==> config.mk <==
export PLATFORM = asap7
export DESIGN_NAME = mem_access_unit
export DESIGN_NICKNAME = d
export VERILOG_FILES = /design/src/rtl/mem_access_unit.sv
export SDC_FILE = /design/constraint.sdc
export NUM_CORES = 1
export LEC_CHECK = 0
export BUFFER_PORTS_ARGS = -buffer_cell BUFx4_ASAP7_75t_R
export CORE_ASPECT_RATIO = 2
export CORE_MARGIN = 1
export CORE_UTILIZATION = 44
export CORNER = WC
export CTS_CLUSTER_SIZE = 16
export DETAILED_ROUTE_END_ITERATION = 16
export MAX_ROUTING_LAYER = M5
export PLACE_DENSITY = 0.77
export SLEW_MARGIN = 20
export SYNTH_ARGS = -nofsm -noshare
export SYNTH_HDL_FRONTEND = slang
export SYNTH_SLANG_ARGS = --single-unit
==> constraint.sdc <==
# times in ps, capacitances in fF
create_clock -name Clk -period 340 [get_ports Clk]
set_input_delay 34 -clock Clk [delete_from_list [all_inputs] [get_ports Clk]]
set_output_delay 34 -clock Clk [all_outputs]
set_load 0.5 [all_outputs]
==> src/rtl/mem_access_unit.sv <==
// mem_access_unit: MAR/MDR pair plus a three-state access sequencer.
// The CPU loads MAR/MDR from Bus and issues Req. The sequencer then drives the
// RAM strobes until Mem_Ready and reports completion with a one-cycle Done.
// Optional feature macro: MAU_TIMEOUT_EN. When it is defined, an access that
// waits TIMEOUT_CYC cycles without Mem_Ready is aborted and completes with Err=1.
//
// Handshake: Req is a level sampled only in IDLE. Sampling it starts one
// access. Busy stays high from the cycle after Req until Done has been seen.
// Done is exactly one cycle long. Err is meaningful only while Done=1.
// Mem_Ready is sampled only while Mem_CE=1, and its first high sample ends the
// access.
module mem_access_unit #(
  parameter int DATA_W      = 16,
  parameter int ADDR_W      = 16,
  parameter int TIMEOUT_CYC = 15
) (
  input  logic              Clk,
  input  logic              Reset,
  input  logic [DATA_W-1:0] Bus,
  input  logic              LD_MAR,
  input  logic              LD_MDR,
  input  logic              Req,
  input  logic              WE,
  output logic              Busy,
  output logic              Done,
  output logic              Err,
  output logic [ADDR_W-1:0] MAR_Out,
  output logic [DATA_W-1:0] MDR_Out,
  output logic [ADDR_W-1:0] Mem_Addr,
  output logic [DATA_W-1:0] Mem_WData,
  input  logic [DATA_W-1:0] Mem_RData,
  output logic              Mem_CE,
  output logic              Mem_WE,
  input  logic              Mem_Ready
);

  typedef enum logic [1:0] {
    IDLE   = 2'd0,
    ACCESS = 2'd1,
    DONE   = 2'd2
  } state_t;

  state_t            state_q;
  state_t            state_d;
  logic              wr_q;
  logic [ADDR_W-1:0] mar_q;
  logic [DATA_W-1:0] mdr_q;
  logic              to_hit;

  // A zero timeout would make every access abort before the RAM is ever sampled.
  if (TIMEOUT_CYC < 1) begin : g_timeout_range_check
    $error("mem_access_unit: TIMEOUT_CYC must be at least 1");
  end

`ifdef MAU_TIMEOUT_EN
  localparam int CNT_W = $clog2(TIMEOUT_CYC + 1);

  logic [CNT_W-1:0] cnt_q;
  logic             err_q;

  // This is the last ACCESS cycle allowed. Mem_Ready in the same cycle still
  // counts as a normal completion, because the terminal count is gated by !Mem_Ready.
  assign to_hit = (state_q == ACCESS) && !Mem_Ready &&
                  (cnt_q == CNT_W'(TIMEOUT_CYC - 1));

  // Wait counter. It is held at zero outside an access, so it starts clean on entry.
  always_ff @(posedge Clk) begin
    if (Reset) begin
      cnt_q <= '0;
    end else if (state_q != ACCESS) begin
      cnt_q <= '0;
    end else if (!Mem_Ready) begin
      cnt_q <= cnt_q + 1'b1;
    end
  end

  // Remembers whether the access that ended was an abort. It is cleared in IDLE.
  always_ff @(posedge Clk) begin
    if (Reset) begin
      err_q <= 1'b0;
    end else if (state_q == ACCESS) begin
      err_q <= to_hit;
    end else if (state_q == IDLE) begin
      err_q <= 1'b0;
    end
  end

  assign Err = (state_q == DONE) && err_q;
`else
  assign to_hit = 1'b0;
  assign Err    = 1'b0;
`endif

  // State register, access-type latch, and the MAR/MDR datapath.
  always_ff @(posedge Clk) begin
    if (Reset) begin
      state_q <= IDLE;
      wr_q    <= 1'b0;
      mar_q   <= '0;
      mdr_q   <= '0;
    end else begin
      state_q <= state_d;
      if (state_q == IDLE) begin
        // CPU loads are accepted only here, so MAR/MDR stay frozen during an access.
        if (LD_MAR) mar_q <= Bus[ADDR_W-1:0];
        if (LD_MDR) mdr_q <= Bus;
        if (Req)    wr_q  <= WE;
      end else if (state_q == ACCESS && Mem_Ready && !wr_q) begin
        mdr_q <= Mem_RData;
      end
    end
  end

  // Next-state logic. The timeout path only ever fires when the macro is enabled.
  always_comb begin
    state_d = state_q;
    case (state_q)
      IDLE:    if (Req) state_d = ACCESS;
      ACCESS:  if (Mem_Ready || to_hit) state_d = DONE;
      DONE:    state_d = IDLE;
      default: state_d = IDLE;
    endcase
  end

  assign Busy      = (state_q != IDLE);
  assign Done      = (state_q == DONE);
  assign Mem_CE    = (state_q == ACCESS);
  assign Mem_WE    = (state_q == ACCESS) && wr_q;
  assign MAR_Out   = mar_q;
  assign MDR_Out   = mdr_q;
  assign Mem_Addr  = mar_q;
  assign Mem_WData = mdr_q;

endmodule

==> impl_results.md, run 1 <==
- Max_cap viols: 0
- Vias in the first global route: 2,153
- WS Path Type: reg2reg
- Register Area: 10.2 sq um
- Avg Cell Area, Syn: 0.115 sq um
- Comb pwr share: 0.321
- Htree depth: 2
- Post-Route WL: 624 microns
- Pint: 217 uW
- Die extent in y: 13.8 microns
- Number of nets with antenna violations after routing: 0
- Hold Vio Cnt, Final: 0
- Net Sw Frac: 0.238
- Multi-input gate area: 11.1 sq um
- Largest stage delay, worst path: 102 ps
- Clock power share: 0.283
- Syn-to-layout area delta: 27.2%
- GRT Total Usage: 0.0922
- Cells after Synth: 265
- Lkg Pwr: 541 nW
- Max Transition Viols Final: 0
- Die area: 108 sq um
- Number of port buffers: 106
- Simple-gate share of the synthesized area: 0.130
- Core area: 67.7 sq um
- Share of layout cells above drive strength 1: 0.534
- Drt first-iter violations: 39
- # diodes: 0
- DRC Markers: 0
- Power density over the cells: 7400 mW/mm^2
- Most frequent cells in the layout: BUFx4 (110), INVx1 (36), DFFHQNx1 (35)
- Crit path buf inv count: 2
- Final net count: 349
- FF-to-FF setup slack: 8 ps
- Pin count of the biggest net entering global routing: 36
- Final setup vio count: 0
- Minimum clock period: 332 ps
- Worst-margin pin slew: 106 ps
- CTS tree: done
- Flops & latches, synth: 35
- Compound-cell area share of the yosys netlist: 0.232
- CP Data Arrival Time: 407 ps
- Maximum VDD drop: 5.12 mV
- Ys Warns: 1
- CP Launch Type: flop
- Area share of fa/ha/maj cells after synthesis: 0
- Crit path max-delay family: compound AO/OA/AOI/OAI gates
- CTS buffer count: 5
- Slowest stage cell, crit path: DFFHQNx1
- Clock Skews: 4.07 ps
- Vias per inst: 5.53
- Commonest non-fill, non-tap cell in the layout: BUFx4
- Worst hold stages: 3
- CTS clk-pin slew, worst paths: 32 ps
- Number of top-level pins: 108
- Filler instances: 367
- Unique masters post-synth: 20
- Crit path cell chain: BUFx3 > NAND3x1 > OA31x2 > BUFx6f > NAND2x1 > OA211x2
- Bufs on Longest Clock Path: 2
- XOR/XNOR Fraction of Synth Area: 0
- Psw: 67.9 uW
- Post-Syn Area: 30.4 sq um
- HP Start: Req
- Gp weighted congestion: 0.543
- Reg2Reg Depth: 6
- Slew headroom: 0.668
- Tcrit/Tclk final: 0.977
- Crit path required time: 415 ps
- Largest family of logic cells by synthesized area: buffers and inverters
- Place WS: 13.1 ps
- RSZ-0062 raised after global routing: true
- FMAX: 3010 MHz
- Reg-to-reg endpoint: MDR_Out[7]
- Worst hold margin: 11.1 ps
- DRT Pass-1 Iters: 3
- Post-Syn Nets: 304
- Post-DP HPWL: 506 microns
- Hold/Removal Path Class: in2reg
- First-pass GRT wire length: 960 microns
- Congestion Overflow GR: 0
- Hold path endpoint: wr_q
- Outcome: finished clean
- Die X: 7.88 microns
- TritonCTS Sinks: 35
- Register area share after synthesis: 0.336
- Worst r2r src: state_q[1]
- Routed WL per cell: 1.57 microns
- Clk Latency, worst-skew pair: 78 ps
- CP Capture Type: flop
- DR vias: 2,195
- CP max FO: 18
- Setup ws final: 7.83 ps
- Row count: 43
- Initial Util: 0.449
- Sequential power share: 0.396
- Root Buffer: BUFx4
-- cell usage after synthesis, drive strengths merged --
cell type / instances / area (sq um)
BUF: 81 / 7.49
INV: 37 / 1.63
DFFHQN: 35 / 10.2
AO21: 33 / 2.89
OA211: 32 / 3.73
AND3: 20 / 1.75
NAND2: 18 / 1.63
AND2: 3 / 0.321
AOI21: 1 / 0.117
NAND3: 1 / 0.160
NOR2: 1 / 0.0875
OA21: 1 / 0.102
OA31: 1 / 0.219
TIELO: 1 / 0.0437
-- stage by stage --
step | util | cell area, sq um | power (mW) | std cells | TNS (ps)
final | 0.571 | 38.7 | 0.286 | 397 | 0
after global routing | 0.571 | 38.7 | 0.295 | 397 | -8.47
after CTS | 0.567 | 38.4 | 0.287 | 395 | 0
after detailed placement | 0.544 | 36.8 | 0.207 | 383 | 0
after global placement | 0.544 | 36.8 | 0.206 | 383 | 0
after floorplan | - | 30.4 | 0.189 | 265 | 0
-- worst register-to-register path: stages (launching register included) --
cell,delay (ps)
DFFHQNx1,102
BUFx3,45
NAND3x1,18
OA31x2,50
BUFx6f,41
NAND2x1,20
OA211x2,53
-- cell type report --
| class | instances | area share |
|---|---|---|
| flip-flops and latches | 35 | 0.264 |
| well taps | 86 | 0.0649 |
| multi-input cells | 111 | 0.286 |
| repair buffers | 119 | 0.311 |
| tie cells | 1 | 0.00113 |
| inverters | 37 | 0.0434 |
| clock buffers | 8 | 0.0290 |
-- logic make-up after synthesis --
| logic type | count (synthesis) |
|---|---|
| DFF | 35 |
| AOI/OAI and AO/OA | 68 |
| buffers and inverters | 118 |
| and+or+nand+nor | 43 |
| other | 1 |
-- state kept, by name, indices dropped and copies added, names as in the netlist --
signal   flops
wr_q         1
MDR_Out     16
MAR_Out     16
state_q      2
-- per-layer routing --
layer | GRT usage | wire, microns | vias to the layer above
M7 | - | 0 | -
M6 | - | 0 | 0
M5 | 0.0613 | 79 | 0
M4 | 0.0250 | 53 | 76
M3 | 0.138 | 295 | 161
M2 | 0.124 | 196 | 1072
M1 | - | - | 886
-- power by group through the flow --
| stage | Clock (mW) | Sequential [mW] | Combinational [mW] |
|---|---|---|---|
| finish | 0.0809 | 0.113 | 0.0917 |
| global route | 0.0842 | 0.114 | 0.0964 |
| CTS | 0.0816 | 0.114 | 0.0916 |
| detailed placement | 0 | 0.117 | 0.0898 |
| global placement | 0 | 0.117 | 0.0892 |
| floorplan | 0 | 0.116 | 0.0728 |
-- worst max-delay path by stage --
stage	to	depth (start not counted)	from
floorplan	MDR_Out[10]	5	state_q[0]
global placement	MDR_Out[12]	5	state_q[0]
detailed placement	MDR_Out[14]	5	state_q[0]
CTS	MDR_Out[7]	6	state_q[1]
finish	MDR_Out[7]	6	state_q[1]
global route	MDR_Out[2]	6	state_q[1]
-- repair_timing --
| action | in CTS | in global routing |
|---|---|---|
| hold buffers | 1 | 0 |
| setup buffers | 3 | 2 |
| pin swaps | 1 | 1 |
| endpoints found under the setup margin | 4 | 19 |
| endpoints found under the hold margin | 1 | 0 |
| resized for setup | 6 | 5 |
No activity file was read; power rests on OpenSTA's default activity.
==> run 2: changes to the inputs <==
Settings changed: CORE_UTILIZATION 44 to 40, PLACE_DENSITY 0.77 to 0.71.
Clock period 340 ps to 290 ps, I/O delays scaled along.
==> impl_results.md, run 2 (synthesis results as in run 1) <==
- Outcome: complete, but fails checks
- Failing checks: setup timing
- Largest stage delay, worst path: 94 ps
- Share of layout cells above drive strength 1: 0.562
- Final instance area: 40.4 sq um
- Htree depth: 2
- Row count: 45
- Post-Route WL: 673 microns
- Max_cap viols: 0
- Final net count: 364
- Number of top-level pins: 108
- Core area: 74.1 sq um
- CP max FO: 10
- Setup TNS: -1270 ps
- Power density over the cells: 7750 mW/mm^2
- Multi-input gate area: 11.3 sq um
- Crit path capture: MDR_Out[13]
- Die area: 117 sq um
- Pin count of the biggest net entering global routing: 36
- Placed Area: 37.6 sq um
- CP Launch Type: flop
- Setup ws final: -48.1 ps
- Vias per inst: 5.47
- FMAX: 2960 MHz
- Post-DP HPWL: 536 microns
- Die X: 8.16 microns
- WS Path Type: reg2reg
- Number of port buffers: 106
- RSZ-0062 raised after global routing: true
- Slew headroom: 0.678
- Crit path cell chain: BUFx3 > NAND3x1 > OA31x2 > BUFx6f > NAND2x1 > OA211x2
- Number of nets with antenna violations after routing: 0
- TritonCTS Sinks: 35
- Layout Utilization: 0.545
- CTS clk-pin slew, worst paths: 30 ps
- CP Data Arrival Time: 413 ps
- Initial Util: 0.410
- Vias in the first global route: 2,308
- Tcrit/Tclk final: 1.17
- Levels on crit path: 6
- Maximum VDD drop: 1.73 mV
- Crit path buf inv count: 2
- Drt first-iter violations: 42
- Clock Skews: 3.69 ps
- Reg2Reg Depth: 6
- Worst-margin pin slew: 103 ps
- Syn-to-layout area delta: 32.9%
- Reg-to-reg endpoint: MDR_Out[13]
- Crit path required time: 365 ps
- Bufs on Longest Clock Path: 2
- CP Capture Type: flop
- First-pass GRT wire length: 1030 microns
- Clk Latency, worst-skew pair: 79 ps
- Slowest stage cell, crit path: DFFHQNx1
- DRT Pass-1 Iters: 2
- Congestion Overflow GR: 0
- Worst r2r src: state_q[0]
- CTS buffer count: 5
- Crit path max-delay family: compound AO/OA/AOI/OAI gates
- DRC Markers: 0
- DR vias: 2,263
- Register Area: 10.2 sq um
- Final setup vio count: 37
- Most frequent cells in the layout: BUFx4 (107), DFFHQNx1 (35), INVx1 (35)
- Lkg Pwr: 573 nW
- Routed WL per cell: 1.63 microns
- Post-placement cell count: 393
- Commonest non-fill, non-tap cell in the layout: BUFx4
- Place WS: -36.3 ps
- Final Power: 313 uW
- Hold/Removal Path Class: in2reg
- CTS tree: done
- CP startpoint: state_q[0]
- Worst hold margin: 10.4 ps
- Filler instances: 414
- Gp weighted congestion: 0.556
- Die extent in y: 14.3 microns
- Minimum clock period: 338 ps
- Max Transition Viols Final: 0
- # diodes: 0
- GRT Total Usage: 0.0914
- Post-Layout Cell Count: 414
- Hold Vio Cnt, Final: 0
- Root Buffer: BUFx4
- FF-to-FF setup slack: -48 ps
-- run 2: worst min path at each step --
stage                 end      start  depth (start not counted)
6_report       MAR_Out[8]     Bus[8]                          2
5_1_grt        MAR_Out[5]     Bus[5]                          2
4_1_cts              wr_q        Req                          3
3_5_place_dp   state_q[1]  Mem_Ready                          2
3_3_place_gp   state_q[1]  Mem_Ready                          2
2_1_floorplan  state_q[1]  Mem_Ready                          1
-- run 2: timing repair --
item | CTS | global route
hold endpoints to repair | 1 | 1
endpoints found under the setup margin | 37 | 28
pin swaps | 3 | 9
gates cloned | 0 | 2
setup buffers | 7 | 4
resized for setup | 13 | 21
hold buffers | 1 | 1
-- run 2: worst register-to-register path: cells and delay by family (launching register included) --
family          cells  stage delay (ps)
simple gates        2               39
flops               1               94
compound gates      2              116
buf+inv             2               85
-- run 2: area by class of cell --
cell class / count / share of cell area
flip-flops and latches: 35 / 0.253
tie cells: 1 / 0.00108
inverters: 37 / 0.0426
well taps: 90 / 0.0650
clock buffers: 6 / 0.0144
repair buffers: 133 / 0.344
multi-input cells: 112 / 0.281
-- run 2: power breakdown --
part	total (mW)	leakage [nW]	internal (mW)	switching (mW)
combinational	0.119	465	0.0780	0.0407
sequential	0.133	98.4	0.127	0.00595
clock	0.0605	9.19	0.0270	0.0335
-- run 2: per-layer routing --
layer / part of all wire / track usage / wire, microns
M2: 0.31 / 0.116 / 207
M4: 0.088 / 0.0291 / 59
M5: 0.12 / 0.0623 / 78
M7: 0 / - / 0
M6: 0 / - / 0
M3: 0.49 / 0.139 / 327
==> run 3: changes to the inputs <==
--- a/config.mk
+++ b/config.mk
@@ -14,3 +14,2 @@
 export DETAILED_ROUTE_END_ITERATION = 16
-export MAX_ROUTING_LAYER = M5
 export PLACE_DENSITY = 0.71
--- a/constraint.sdc
+++ b/constraint.sdc
@@ -4,2 +4,2 @@
 set_output_delay 29 -clock Clk [all_outputs]
-set_load 0.5 [all_outputs]
+set_load 10 [all_outputs]
==> impl_results.md, run 3 (synthesis results as in run 1) <==
- Power density over the cells: 9660 mW/mm^2
- Pin count of the biggest net entering global routing: 36
- Clock Skews: 4.12 ps
- Worst r2r src: state_q[1]
- Final setup vio count: 38
- # diodes: 0
- Root Buffer: BUFx4
- Failing checks: setup timing
- Share of layout cells above drive strength 1: 0.571
- Gp weighted congestion: 0.519
- M4 WL: 66 microns
- Maximum VDD drop: 2.20 mV
- Worst-margin pin slew: 107 ps
- Final net count: 366
- Lkg Pwr: 610 nW
- TritonCTS Sinks: 35
- Die extent in y: 14.3 microns
- CP max FO: 4
- Number of top-level pins: 108
- CP Launch Type: flop
- Setup ws final: -46.0 ps
- M3 routed WL: 340 microns
- FF-to-FF setup slack: -37 ps
- Layout Utilization: 0.560
- Max_cap viols: 0
- Die X: 8.16 microns
- Worst hold stages: 3
- Commonest non-fill, non-tap cell in the layout: BUFx4
- RSZ-0062 raised after global routing: true
- Vias per inst: 5.37
- Multi-input gate area: 11.5 sq um
- Post-DP HPWL: 519 microns
- Register Area: 10.2 sq um
- Initial Util: 0.410
- DRT Pass-1 Iters: 4
- CTS buffer count: 5
- Tcrit/Tclk final: 1.16
- Reg-to-reg endpoint: MDR_Out[13]
- CTS tree: done
- Syn-to-layout area delta: 36.8%
- CP Data Arrival Time: 307 ps
- Row count: 45
- Hold Vio Cnt, Final: 0
- Number of nets with antenna violations after routing: 0
- DRC Markers: 0
- M2 wire length: 203 microns
- Clk Latency, worst-skew pair: 79 ps
- Filler instances: 389
- First-pass GRT wire length: 1010 microns
- Vias in the first global route: 2,193
- Setup TNS: -1075 ps
- GRT Total Usage: 0.0700
- Outcome: complete, but fails checks
- Post-Route WL: 676 microns
- Die area: 117 sq um
- Htree depth: 2
- DR vias: 2,232
- Crit path cell chain: BUFx3 > BUFx6f > AND3x4 > BUFx12f
- Crit path required time: 261 ps
- Bufs on Longest Clock Path: 2
- Most frequent cells in the layout: BUFx4 (107), DFFHQNx1 (35), INVx1 (35)
- FMAX: 2980 MHz
- Drt first-iter violations: 20
- WS Path Type: reg2out
- Hold path endpoint: wr_q
- Congestion Overflow GR: 0
- HP Start: Req
- Minimum clock period: 336 ps
- Core area: 74.1 sq um
- Slew headroom: 0.666
- Slowest stage cell, crit path: DFFHQNx1
- Hold/Removal Path Class: in2reg
- Reg2Reg Depth: 6
- Worst hold margin: 5.88 ps
- CTS clk-pin slew, worst paths: 30 ps
- CP Capture Type: primary output
- Max Transition Viols Final: 0
- Largest stage delay, worst path: 83 ps
- Routed WL per cell: 1.63 microns
- Number of port buffers: 106
run 3: final cells by class:
type / instances / area share
repair buffers: 135 / 0.358
well taps: 90 / 0.0632
tie cells: 1 / 0.00105
flip-flops and latches: 35 / 0.246
inverters: 37 / 0.0414
clock buffers: 6 / 0.0140
multi-input cells: 112 / 0.277
run 3: critical path, delay by kind of cell (launching register included):
family / cells / cell delay (ps)
buf+inv: 3 / 101
flops: 1 / 83
simple gates: 1 / 41
run 3: per-stage QoR:
| step | total power, mW | instance area, sq um | instances | worst slack (ps) |
|---|---|---|---|---|
| finish | 0.401 | 41.6 | 416 | -46.0 |
| detailed placement | 0.330 | 38.0 | 394 | -31.9 |
| global route | 0.412 | 41.6 | 416 | -58.3 |
| global placement | 0.329 | 38.0 | 394 | -30.7 |
| floorplan | 0.310 | 31.3 | 265 | -44.2 |
| CTS | 0.399 | 40.7 | 410 | -46.5 |
run 3: what timing repair did:
item | in CTS | in global routing
gates resized for setup | 36 | 7
hold endpoints to repair | 1 | 0
pin swaps | 5 | 2
setup buffers | 8 | 4
hold buffers | 1 | 0
gates cloned | 2 | 2
endpoints found under the setup margin | 38 | 41
run 3: how the worst max path moves through the flow:
| stage | startpoint | endpoint | slack, ps |
|---|---|---|---|
| final | state_q[1] | Mem_WE | -46 |
| after floorplan | state_q[0] | MDR_Out[10] | -44 |
| after global routing | state_q[1] | Mem_WE | -58 |
| after CTS | state_q[1] | Mem_WE | -47 |
| after global placement | state_q[0] | MDR_Out[14] | -31 |
| after detailed placement | state_q[0] | MDR_Out[14] | -32 |
run 3: per-layer routing:
layer,part of all wire,GRT usage
M3,0.50,0.143
M7,0,0
M4,0.098,0.0359
M5,0.098,0.0517
M2,0.30,0.114
M6,0,0
run 3: where the power goes:
part / internal (mW) / switching, mW / leakage, nW
Clock: 0.0270 / 0.0335 / 9.19
Combinational: 0.0838 / 0.124 / 502
Sequential: 0.127 / 0.00522 / 98.4
Total: 0.238 / 0.163 / 610
